===== config.mk =====
export PLATFORM = ihp-sg13g2
export DESIGN_NAME = pyjamask96_dec
export DESIGN_NICKNAME = d
export VERILOG_FILES = /design/src/rtl/pyjamask96_pkg.sv /design/src/rtl/pyjamask96_key_step.sv /design/src/rtl/pyjamask96_dec.sv
export SDC_FILE = /design/constraint.sdc
export NUM_CORES = 2
export LEC_CHECK = 0
export BUFFER_PORTS_ARGS = -buffer_cell sg13g2_buf_2
export CAP_MARGIN = 20
export CORE_AREA = 18 18 343 346
export DETAILED_ROUTE_END_ITERATION = 10
export DIE_AREA = 0 0 361 364
export PLACE_DENSITY = 0.68
export SLEW_MARGIN = 20
export SYNTH_ARGS = -nofsm -noshare
export SYNTH_HDL_FRONTEND = slang
export SYNTH_SLANG_ARGS = --single-unit

===== constraint.sdc =====
create_clock -name clk -period 1.83 [get_ports clk]
set_input_delay 0.4575 -clock clk [delete_from_list [all_inputs] [get_ports clk]]
set_output_delay 0.4575 -clock clk [all_outputs]
set_load 0.03 [all_outputs]

===== src/rtl/pyjamask96_pkg.sv =====
// rtl/pyjamask96_pkg.sv - Pyjamask-96 constants and GF(2) circulant helpers shared by encryptor and decryptor
package pyjamask96_pkg;

   typedef logic [31:0] word_t;

   localparam int NB_ROUNDS_96 = 14;
   localparam int ROUND_W      = 5;

   localparam word_t COL_M0 = 32'ha3861085;
   localparam word_t COL_M1 = 32'h63417021;
   localparam word_t COL_M2 = 32'h692cf280;
   localparam word_t COL_MK = 32'hb881b9ca;

   localparam int ROT1 = 8;
   localparam int ROT2 = 15;
   localparam int ROT3 = 18;

   localparam word_t KS_C0 = 32'h00000080;
   localparam word_t KS_C1 = 32'h00006a00;
   localparam word_t KS_C2 = 32'h003f0000;
   localparam word_t KS_C3 = 32'h24000000;

   function automatic word_t rotl32(input word_t x, input int n);
      return (x << n) | (x >> (32 - n));
   endfunction

   // column j of the circulant is col rotated right by j; vec bit 31 selects column 0
   function automatic word_t mat_mult(input word_t col, input word_t vec);
      word_t res;
      word_t c;
      res = '0;
      c   = col;
      for (int i = 31; i >= 0; i--) begin
         if (vec[i]) res = res ^ c;
         c = {c[0], c[31:1]};
      end
      return res;
   endfunction

   // every invertible 32x32 GF(2) circulant satisfies C^32 = I, so C^-1 = C^31
   function automatic word_t circ_inv_col(input word_t col);
      word_t acc;
      acc = col;
      for (int k = 0; k < 30; k++) acc = mat_mult(col, acc);
      return acc;
   endfunction

   localparam word_t COL_INV_M0 = circ_inv_col(COL_M0);
   localparam word_t COL_INV_M1 = circ_inv_col(COL_M1);
   localparam word_t COL_INV_M2 = circ_inv_col(COL_M2);
   localparam word_t COL_INV_MK = circ_inv_col(COL_MK);

endpackage


===== src/rtl/pyjamask96_key_step.sv =====
// rtl/pyjamask96_key_step.sv - one Pyjamask-96 key schedule step, forward or backward
module pyjamask96_key_step
   import pyjamask96_pkg::*;
(
   input  logic               backward,
   input  logic [ROUND_W-1:0] round,
   input  logic [127:0]       key_in,
   output logic [127:0]       key_out
);

   word_t k0, k1, k2, k3, rc0;
   word_t fmix, f0, f1, f2, f3;
   word_t bmix, b0, b1, b2, b3;

   always_comb begin
      k0  = key_in[127:96];
      k1  = key_in[95:64];
      k2  = key_in[63:32];
      k3  = key_in[31:0];
      rc0 = KS_C0 ^ {{(32-ROUND_W){1'b0}}, round};

      fmix = k0 ^ k1 ^ k2 ^ k3;
      f0   = mat_mult(COL_MK, k0 ^ fmix) ^ rc0;
      f1   = rotl32(k1 ^ fmix, ROT1) ^ KS_C1;
      f2   = rotl32(k2 ^ fmix, ROT2) ^ KS_C2;
      f3   = rotl32(k3 ^ fmix, ROT3) ^ KS_C3;

      // column mixing is its own inverse, so it closes the backward step unchanged
      b0   = mat_mult(COL_INV_MK, k0 ^ rc0);
      b1   = rotl32(k1 ^ KS_C1, 32 - ROT1);
      b2   = rotl32(k2 ^ KS_C2, 32 - ROT2);
      b3   = rotl32(k3 ^ KS_C3, 32 - ROT3);
      bmix = b0 ^ b1 ^ b2 ^ b3;

      key_out = backward ? {b0 ^ bmix, b1 ^ bmix, b2 ^ bmix, b3 ^ bmix}
                         : {f0, f1, f2, f3};
   end

endmodule


===== src/rtl/pyjamask96_dec.sv =====
// rtl/pyjamask96_dec.sv - byte-serial Pyjamask-96 decryptor, one round phase per cycle
module pyjamask96_dec
   import pyjamask96_pkg::*;
#(
   parameter int NB_ROUNDS = NB_ROUNDS_96
)(
   input  logic       clk,
   input  logic       reset,
   input  logic       load,
   input  logic       start,
   input  logic [7:0] byte_in,
   input  logic [7:0] byte_key_in,
   output logic       busy,
   output logic       valid,
   output logic [7:0] byte_out
);

   localparam logic [3:0] IDLE    = 4'd0;
   localparam logic [3:0] LOAD    = 4'd1;
   localparam logic [3:0] LOADED  = 4'd2;
   localparam logic [3:0] KEY_FWD = 4'd3;
   localparam logic [3:0] WHITEN  = 4'd4;
   localparam logic [3:0] INV_MIX = 4'd5;
   localparam logic [3:0] INV_SUB = 4'd6;
   localparam logic [3:0] ADD_KEY = 4'd7;
   localparam logic [3:0] OUT     = 4'd8;

   localparam logic [ROUND_W-1:0] LAST_ROUND = ROUND_W'(NB_ROUNDS - 1);

   logic [3:0]         st;
   logic [95:0]        state_q;
   logic [127:0]       key_q;
   logic [ROUND_W-1:0] round_q;
   logic [3:0]         cnt_q;
   logic [127:0]       key_next;
   logic [95:0]        mix_out;
   logic [95:0]        sub_out;
   word_t              a, b, c;

   pyjamask96_key_step u_key_step (
      .backward (st != KEY_FWD),
      .round    (round_q),
      .key_in   (key_q),
      .key_out  (key_next)
   );

   always_comb begin
      mix_out = {mat_mult(COL_INV_M0, state_q[95:64]),
                 mat_mult(COL_INV_M1, state_q[63:32]),
                 mat_mult(COL_INV_M2, state_q[31:0])};
      // a/b/c start as s1/s0/~s2: the row swap and inversion come first
      a = state_q[63:32];
      b = state_q[95:64];
      c = ~state_q[31:0];
      a = a ^ b;
      c = c ^ a;
      b = b ^ (a & c);
      a = a ^ (b & c);
      c = c ^ (a & b);
      b = b ^ c;
      a = a ^ b;
      sub_out = {a, b, c};
   end

   always_comb begin
      busy = st inside {KEY_FWD, WHITEN, INV_MIX, INV_SUB, ADD_KEY, OUT};
   end

   always_ff @(posedge clk) begin
      if (reset) begin
         st       <= IDLE;
         state_q  <= '0;
         key_q    <= '0;
         round_q  <= '0;
         cnt_q    <= '0;
         valid    <= 1'b0;
         byte_out <= 8'h00;
      end else begin
         valid    <= 1'b0;
         byte_out <= 8'h00;
         case (st)
            IDLE, LOADED: begin
               if (load) begin
                  key_q   <= {key_q[119:0], byte_key_in};
                  state_q <= {state_q[87:0], byte_in};
                  cnt_q   <= 4'd1;
                  st      <= LOAD;
               end else if (st == LOADED && start) begin
                  round_q <= '0;
                  st      <= KEY_FWD;
               end
            end
            LOAD: begin
               if (load) begin
                  key_q <= {key_q[119:0], byte_key_in};
                  if (cnt_q < 4'd12) state_q <= {state_q[87:0], byte_in};
                  cnt_q <= cnt_q + 4'd1;
                  if (cnt_q == 4'd15) st <= LOADED;
               end
            end
            KEY_FWD: begin
               key_q   <= key_next;
               round_q <= round_q + ROUND_W'(1);
               if (round_q == LAST_ROUND) st <= WHITEN;
            end
            WHITEN: begin
               state_q <= state_q ^ key_q[127:32];
               round_q <= LAST_ROUND;
               st      <= INV_MIX;
            end
            INV_MIX: begin
               state_q <= mix_out;
               st      <= INV_SUB;
            end
            INV_SUB: begin
               state_q <= sub_out;
               key_q   <= key_next;
               st      <= ADD_KEY;
            end
            ADD_KEY: begin
               state_q <= state_q ^ key_q[127:32];
               if (round_q == '0) begin
                  cnt_q <= '0;
                  st    <= OUT;
               end else begin
                  round_q <= round_q - ROUND_W'(1);
                  st      <= INV_MIX;
               end
            end
            OUT: begin
               if (cnt_q == 4'd12) begin
                  st <= IDLE;
               end else begin
                  valid    <= 1'b1;
                  byte_out <= state_q[95:88];
                  state_q  <= state_q << 8;
                  cnt_q    <= cnt_q + 4'd1;
               end
            end
            default: st <= IDLE;
         endcase
      end
   end

endmodule


===== ihp-sg13g2_excerpts/config.mk =====
# Excerpt of ihp-sg13g2/config.mk
# The design's config.mk overrides what is set with ?=.
export DONT_USE_CELLS += \
sg13g2_lgcp_1 \
sg13g2_sighold \
sg13g2_slgcp_1 \
sg13g2_dfrbp_2
export IO_PLACER_V ?= Metal2
export IO_PLACER_H ?= Metal3
export MIN_ROUTING_LAYER    ?= Metal2
export MAX_ROUTING_LAYER    ?= Metal5

===== ihp-sg13g2_excerpts/tech.lef =====
# Excerpt of ihp-sg13g2/lef/sg13g2_tech.lef
LAYER Metal1
  TYPE ROUTING ;
  DIRECTION HORIZONTAL ;
  PITCH 0.42 ;
  WIDTH 0.16 ;
END Metal1
LAYER Metal2
  TYPE ROUTING ;
  DIRECTION VERTICAL ;
  PITCH 0.48 ;
  WIDTH 0.20 ;
END Metal2
LAYER Metal3
  TYPE ROUTING ;
  DIRECTION HORIZONTAL ;
  PITCH 0.42 ;
  WIDTH 0.20 ;
END Metal3
LAYER Metal4
  TYPE ROUTING ;
  DIRECTION VERTICAL ;
  PITCH 0.48 ;
  WIDTH 0.20 ;
END Metal4
LAYER Metal5
  TYPE ROUTING ;
  DIRECTION HORIZONTAL ;
  PITCH 0.42 ;
  WIDTH 0.20 ;
END Metal5
# Excerpt of ihp-sg13g2/lef/sg13g2_stdcell.lef
SITE CoreSite
  CLASS CORE ;
  SIZE 0.48 BY 3.78 ;
END CoreSite

===== ihp-sg13g2_excerpts/setRC.tcl =====
# Excerpt of ihp-sg13g2/setRC.tcl
# Resistance in kohm and capacitance in pF, per um of wire. Final timing uses extracted values instead.
set_layer_rc -layer Metal2 -resistance 2.53519E-03 -capacitance 1.69121E-04
set_layer_rc -layer Metal3 -resistance 1.54329E-03 -capacitance 1.82832E-04
set_layer_rc -layer Metal4 -resistance 6.31424E-04 -capacitance 1.66454E-04
set_layer_rc -layer Metal5 -resistance 6.84051E-04 -capacitance 8.57431E-05
set_wire_rc -signal -resistance 2.07259E-03 -capacitance 1.73072E-04
set_wire_rc -clock -resistance 2.48603E-03 -capacitance 1.44812E-04

===== ihp-sg13g2_excerpts/cells.lib =====
/* Excerpt of the cell library that the flow read, with its values unchanged. Cells: for some kinds
   of gate, the type with the most total area after synthesis. Some cells of the worst setup path
   after synthesis are included. Some of that path's arcs have their delay table, with only the
   index points near the path's slews and loads. Of an arc's conditions, only those that set its
   delay on the path are kept. Everything else is left out. */
/* ihp-sg13g2/lib/sg13g2_stdcell_typ_1p20V_25C.lib */
library (sg13g2_stdcell_typ_1p20V_25C) {
  delay_model : table_lookup;
  capacitive_load_unit (1,pf);
  leakage_power_unit : "1pW";
  time_unit : "1ns";
  voltage_unit : "1V";
  nom_temperature : 25;
  nom_voltage : 1.2;
  operating_conditions (sg13g2_stdcell_typ_1p20V_25C) {
    process : 1;
    temperature : 25;
    voltage : 1.2;
  }
  lu_table_template (TIMING_DELAY_7x7ds1) {
    variable_1 : input_net_transition;
    variable_2 : total_output_net_capacitance;
  }
  cell (sg13g2_a21oi_2) {
    area : 14.5152;
    pin (Y) {
      direction : "output";
      function : "!((A1*A2)+B1)";
      max_capacitance : 0.6;
      timing () {
        related_pin : "A2";
        timing_sense : negative_unate;
        timing_type : combinational;
        cell_fall (TIMING_DELAY_7x7ds1) {
          index_1 ("0.0186, 0.0966, 0.174");
          index_2 ("0.001, 0.0468, 0.078");
          values ( \
            "0.0407251, 0.137925, 0.202065", \
            "0.0687005, 0.175312, 0.239961", \
            "0.0866366, 0.20758, 0.274904" \
          );
        }
      }
    }
    pin (A1) {
      direction : "input";
      capacitance : 0.00581304;
    }
    pin (A2) {
      direction : "input";
      capacitance : 0.00608028;
    }
    pin (B1) {
      direction : "input";
      capacitance : 0.00564011;
    }
  }
  cell (sg13g2_a221oi_1) {
    area : 14.5152;
    cell_leakage_power : 157.856;
    pin (Y) {
      direction : "output";
      function : "!((A1*A2)+(B1*B2)+C1)";
      max_capacitance : 0.3;
      timing () {
        related_pin : "B1";
        timing_sense : negative_unate;
        timing_type : combinational;
        when : "(A1 * !A2 * B2 * !C1)";
        cell_rise (TIMING_DELAY_7x7ds1) {
          index_1 ("0.0186, 0.0966");
          index_2 ("0.001, 0.0234");
          values ( \
            "0.0954356, 0.296232", \
            "0.122105, 0.32595" \
          );
        }
      }
    }
    pin (A1) {
      direction : "input";
      capacitance : 0.00296655;
    }
    pin (A2) {
      direction : "input";
      capacitance : 0.00300247;
    }
    pin (B1) {
      direction : "input";
      capacitance : 0.00292453;
    }
    pin (B2) {
      direction : "input";
      capacitance : 0.00302059;
    }
    pin (C1) {
      direction : "input";
      capacitance : 0.0028559;
    }
  }
  cell (sg13g2_buf_16) {
    area : 45.36;
    pin (X) {
      direction : "output";
      function : "A";
      max_capacitance : 4.8;
      timing () {
        related_pin : "A";
        timing_sense : positive_unate;
        timing_type : combinational;
        cell_rise (TIMING_DELAY_7x7ds1) {
          index_1 ("0.0186, 0.0966");
          index_2 ("0.001, 0.3744");
          values ( \
            "0.0559696, 0.129942", \
            "0.09361, 0.168776" \
          );
        }
      }
    }
    pin (A) {
      direction : "input";
      capacitance : 0.0170499;
    }
  }
  cell (sg13g2_dfrbpq_1) {
    area : 48.9888;
    cell_leakage_power : 510.516;
    pin (Q) {
      direction : "output";
      function : "IQ";
      max_capacitance : 0.3;
      timing () {
        related_pin : "CLK";
        timing_sense : non_unate;
        timing_type : rising_edge;
        cell_rise (TIMING_DELAY_7x7ds1) {
          index_1 ("0.0186, 0.0966");
          index_2 ("0.001, 0.0234, 0.039");
          values ( \
            "0.156312, 0.221556, 0.264872", \
            "0.193883, 0.259702, 0.303134" \
          );
        }
      }
    }
    pin (CLK) {
      direction : "input";
      capacitance : 0.00276968;
    }
    pin (D) {
      direction : "input";
      capacitance : 0.00141962;
    }
    pin (RESET_B) {
      direction : "input";
      capacitance : 0.00508666;
    }
    ff (IQ,IQN) {
      clear : "RESET_B'";
      clocked_on : "CLK";
      next_state : "D";
    }
  }
  cell (sg13g2_xnor2_1) {
    area : 14.5152;
    cell_leakage_power : 194.767;
    pin (Y) {
      direction : "output";
      function : "!(A^B)";
      max_capacitance : 0.3;
      timing () {
        related_pin : "A";
        timing_sense : positive_unate;
        timing_type : combinational;
        when : "B";
        cell_fall (TIMING_DELAY_7x7ds1) {
          index_1 ("0.0966, 0.174, 0.3294, 0.6408");
          index_2 ("0.001, 0.0234");
          values ( \
            "0.106734, 0.203694", \
            "0.130174, 0.227612", \
            "0.163839, 0.262362", \
            "0.210486, 0.31224" \
          );
        }
      }
      timing () {
        related_pin : "A";
        timing_sense : non_unate;
        timing_type : combinational;
        cell_rise (TIMING_DELAY_7x7ds1) {
          index_1 ("0.0186, 0.0966, 0.174, 0.3294");
          index_2 ("0.001, 0.0234");
          values ( \
            "0.0543961, 0.186415", \
            "0.0819378, 0.218583", \
            "0.0990472, 0.246367", \
            "0.12188, 0.295512" \
          );
        }
        cell_fall (TIMING_DELAY_7x7ds1) {
          index_1 ("0.0966, 0.174, 0.3294");
          index_2 ("0.001, 0.0234");
          values ( \
            "0.0771565, 0.180533", \
            "0.0959418, 0.212407", \
            "0.121883, 0.265173" \
          );
        }
      }
      timing () {
        related_pin : "B";
        timing_sense : non_unate;
        timing_type : combinational;
        cell_rise (TIMING_DELAY_7x7ds1) {
          index_1 ("0.0186, 0.0966, 0.174, 0.3294");
          index_2 ("0.001, 0.0234");
          values ( \
            "0.04714, 0.18021", \
            "0.0754391, 0.216223", \
            "0.0931871, 0.250497", \
            "0.117208, 0.310498" \
          );
        }
      }
    }
    pin (A) {
      direction : "input";
      capacitance : 0.00562179;
    }
    pin (B) {
      direction : "input";
      capacitance : 0.00508831;
    }
  }
}

**The excerpt's cells in the synthesized netlist**

Instances and area:

| library cell | number | total area (um^2) |
|---|---|---|
| xnor2_1 | 1276 | 18521.4 |
| dfrbpq_1 | 246 | 12051.2 |
| a221oi_1 | 212 | 3077.2 |
| buf_16 | 3 | 136.1 |
| a21oi_2 | 2 | 29.0 |
| types not in the excerpt (26) | 2002 | 18494.9 |
| total | 3741 | 52309.9 |

**Slew, load and delay along the worst setup path after synthesis**

Ideal clock, no wire load.

- Path kind: flip-flop to flip-flop
- Clock arrival at the launching flip-flop: 0.0000 ns

Arcs:

| library cell | timing arc | transitions | input slew (ns) | fanout | output load (pF) | cell delay (ns) |
|---|---|---|---|---|---|---|
| dfrbpq_1 | CLK -> Q | rise -> rise | 0.0000 | 1 | 0.0173 | 0.1948 |
| buf_16 | A -> X | rise -> rise | 0.0798 | 7 | 0.0316 | 0.0917 |
| xnor2_1 | A -> Y | rise -> rise | 0.0247 | 2 | 0.0102 | 0.1110 |
| xnor2_1 | B -> Y | rise -> rise | 0.1139 | 3 | 0.0165 | 0.1796 |
| xnor2_1 | A -> Y | rise -> rise | 0.1722 | 3 | 0.0160 | 0.1970 |
| xnor2_1 | B -> Y | rise -> rise | 0.1698 | 3 | 0.0165 | 0.2006 |
| xnor2_1 | A -> Y | rise -> rise | 0.1803 | 3 | 0.0170 | 0.2057 |
| xnor2_1 | A -> Y | rise -> fall | 0.1782 | 2 | 0.0112 | 0.1499 |
| xnor2_1 | A -> Y | fall -> fall | 0.0984 | 1 | 0.0029 | 0.1156 |
| a221oi_1 | B1 -> Y | fall -> rise | 0.0489 | 1 | 0.0062 | 0.1524 |
| a21oi_2 | A2 -> Y | rise -> fall | 0.1466 | 1 | 0.0014 | 0.0814 |

- Arrival time: 1.6798 ns
- Data required time: 1.7029 ns
- Setup slack: 0.0231 ns

==> metrics.txt <==
status complete, but fails checks; failing checks setup timing; global-route track usage on Metal4 approximately 2.5%; DP HPWL ~130,000 µm; Arr. time, crit path 2.12 ns; final WL roughly 170,000 µm; initial antenna violation count 0; Cell variety after synth 31; Max Slew Vio Count 0; Avg WL per Cell approximately 36 µm; Metal2 usage between 30% and 40%; Syn-to-layout area delta 16.8%; slowest CP cell dfrbpq_2; Leakage Power roughly 3100 nW; synth warn 1; sequential fraction of design power between 20% and 30%; First-pass DRT Iterations 5; slack of the critical path -0.135 ns; routed vias between 30k and 40k; switching pwr 11.3 mW; crit start category flop; Critical path buffers and inverters 5; Detailed Route Iter0 Violations 3,663; fill count 5,830; mapped cell area about 52,000 µm²; Synth Flop Type dfrbpq_1; # nets final around 4.6k; htree depth 3; crit path capture type flop; post-route minimum period 1.96 ns; endpoints failing hold 0; GR Layer Usage Metal3 between 20% and 30%; PD cells just under 500 nW/µm²; max-fanout violation count 0; final setup vio count 24; CTS tree built; routability cong. about 0.65; Max-cap violations 0; first-pass GRT wire length ~230,000 µm; syn avg cell area 14.0 µm²; DRC 0; Crit path top cell by count xnor2_1; RSZ-0062 raised after global routing true; CTS Sinks 246; combinational share of power 56.1%; number of port buffers 29; vias in the first global route between 20k and 30k; Largest stage delay, worst path approximately 0.2 ns; Ports 30; CTS buffer count 40; largest net degree at the start of global routing 9; FF+latch count, synth approximately 250; CP delay by family, top XOR/XNOR gates; CP required ~2 ns; antenna-violating nets left 0; Clock transition at path regs ~0.03 ns; sequential share of the synthesized area 23.0%; fin crit share 107%; GRT overflow 0; Die X between 300 and 400 µm; internal power 18.3 mW; Clk network pwr share between 10% and 20%; CP cell instances xnor2_1 > buf_2 > xnor2_1 > buf_1 > xnor2_1 > buf_1 > buf_2 > xnor2_1 > xnor2_1 > xnor2_1 > xnor2_1 > buf_2 > o21ai_1 > a21oi_1; GRT busiest layer Metal2; share of cells above drive strength 1 8.45%; Finished Core Util 57.9%; Syn Inst Count roughly 3.7k; CTS Buffer Depth 3; clock skew 0.00900 ns; Crit Path Class flop to flop; worst skew pair latency 0.28 ns; switch share a little under two fifths; Worst Tran Pin Value roughly 0.5 ns; Die ar. approximately 130,000 µm²; CP Max Fanout 2; Tot GR Track Use 15.7%; core area 105,000 µm²; max_slew headroom ~81%; CTS Hold Buffers Added 0; Power Total about 30 mW; Tap Cells 0; row cnt between 80 and 90; Peak VDD IR between 0.02 and 0.025 V; CTS root buffer buf_16; worst min-delay path class flop to flop; Die H approximately 360 µm; FMAX 509 MHz; Via density 6.68; starting density of the core between 40 and 50%; diode count 0
## per-layer routing
metal	wire length (µm)	up-vias
Metal5	1830	-
Metal3	71700	2506
Metal1	-	13700
Metal2	68300	14000
Metal4	23800	207
## repair_timing
| action | CTS | global route |
|---|---|---|
| setup buffers | 35 | 148 |
| pin swaps | 44 | 205 |
| cloned | 0 | 0 |
| gates resized for setup | 25 | 105 |
| setup endpoints to repair | 43 | 106 |
| endpoints found under the hold margin | 0 | 0 |
## power by group through the flow
stage / combinational [mW] / sequential, mW / clock (mW)
after CTS: 15.0 / 7.89 / 5.05
after global placement: 14.5 / 7.93 / 0
after detailed placement: 14.7 / 7.94 / 0
after global routing: 17.5 / 7.93 / 5.29
after floorplan: 10.1 / 7.76 / 0
final: 16.6 / 7.91 / 5.07
## worst reg2reg max path, stage delays in order (launching register included)
cell and delay, ns:
dfrbpq_2 0.20, xnor2_1 0.09, buf_2 0.11, xnor2_1 0.18
buf_1 0.12, xnor2_1 0.13, buf_1 0.11, buf_2 0.09
xnor2_1 0.14, xnor2_1 0.18, xnor2_1 0.13, xnor2_1 0.12
buf_2 0.11, o21ai_1 0.06, a21oi_1 0.07
## synth_stat cells, types with 2 or more instances
cell      instances  area share (%)
a22oi_1         124             2.6
a221oi_1        212             5.9
dfrbpq_1        246              23
nor4_1            2           0.042
a21o_1           10            0.24
inv_1            63            0.66
or2_1             6            0.10
nand3_1           5           0.087
a21oi_2           2           0.055
buf_8             3            0.14
buf_1           369             5.1
buf_4             4            0.11
buf_16            3            0.26
nor3_1           21            0.36
nor2_1          391             5.4
and2_1           16            0.28
a21oi_1         179             3.1
xnor2_1        1276              35
nand2b_1         20            0.35
or3_1             4           0.097
and3_1            2           0.049
buf_2            80             1.4
nand2_1         173             2.4
nor2b_1          33            0.57
o21ai_1         145             2.5
xor2_1          343             9.5
nand3b_1          5            0.12
## stage by stage
step	setup slack [ns]	hold WS, ns	instance area, µm²	instances	setup TNS (ns)
finish	-0.135	0.356	61100	4558	-1.07
global route	-0.202	0.371	61100	4558	-4.44
CTS	-0.0581	0.349	59600	4422	-0.0588
detailed placement	-0.248	0.341	57400	4345	-2.08
global placement	-0.236	0.332	57400	4343	-1.33
floorplan	0.0231	0.361	54100	3986	0
## flip-flops by register name, indices dropped and copies added (netlist names)
signal	cells
valid	1
st	4
cnt_q	4
byte_out	8
key_q	128
round_q	5
state_q	96
## layout make-up
type	instances	area (µm²)	area share, %
Timing Repair Buffer	988	8670	14.2
Sequential cell	246	12100	19.8
Clock inverter	2	10.9	0.0178
Inverter	63	343	0.561
Multi-Input combinational cell	2972	36300	59.4
Tie cell	246	1790	2.92
Clock buffer	41	1860	3.04
## cell usage in the layout, fill, tap and decap left out, types with 65 or more instances in the layout
cell type,count
inv_1,65
a221oi_1,212
dfrbpq_1,216
o21ai_1,145
tiehi,246
nand2_1,168
a21oi_1,173
buf_1,692
buf_2,209
xor2_1,343
nor2_1,388
a22oi_1,124
xnor2_1,1276
## kinds of logic (layout without fill, tap and decap cells)
family,after synthesis,after routing,synth area share [%]
AO/OA/AOI/OAI,672,672,14.4
XOR/XNOR,1619,1619,44.9
buffers and inverters,522,1094,7.67
flip-flops,246,246,23.0
multiplexers,1,1,0.0347
other,1,246,0.0139
AND/OR/NAND/NOR,680,680,9.95
## final timing paths
kind	startpoint	to	slack (ns)	depth (start not counted)
max	key_q[60]	key_q[99]	-0.13	14
min	cnt_q[3]	cnt_q[3]	0.36	2
max reg2reg	key_q[60]	key_q[99]	-0.13	14
min reg2reg	cnt_q[3]	cnt_q[3]	0.36	2
No activity file was read; power rests on OpenSTA's default activity.
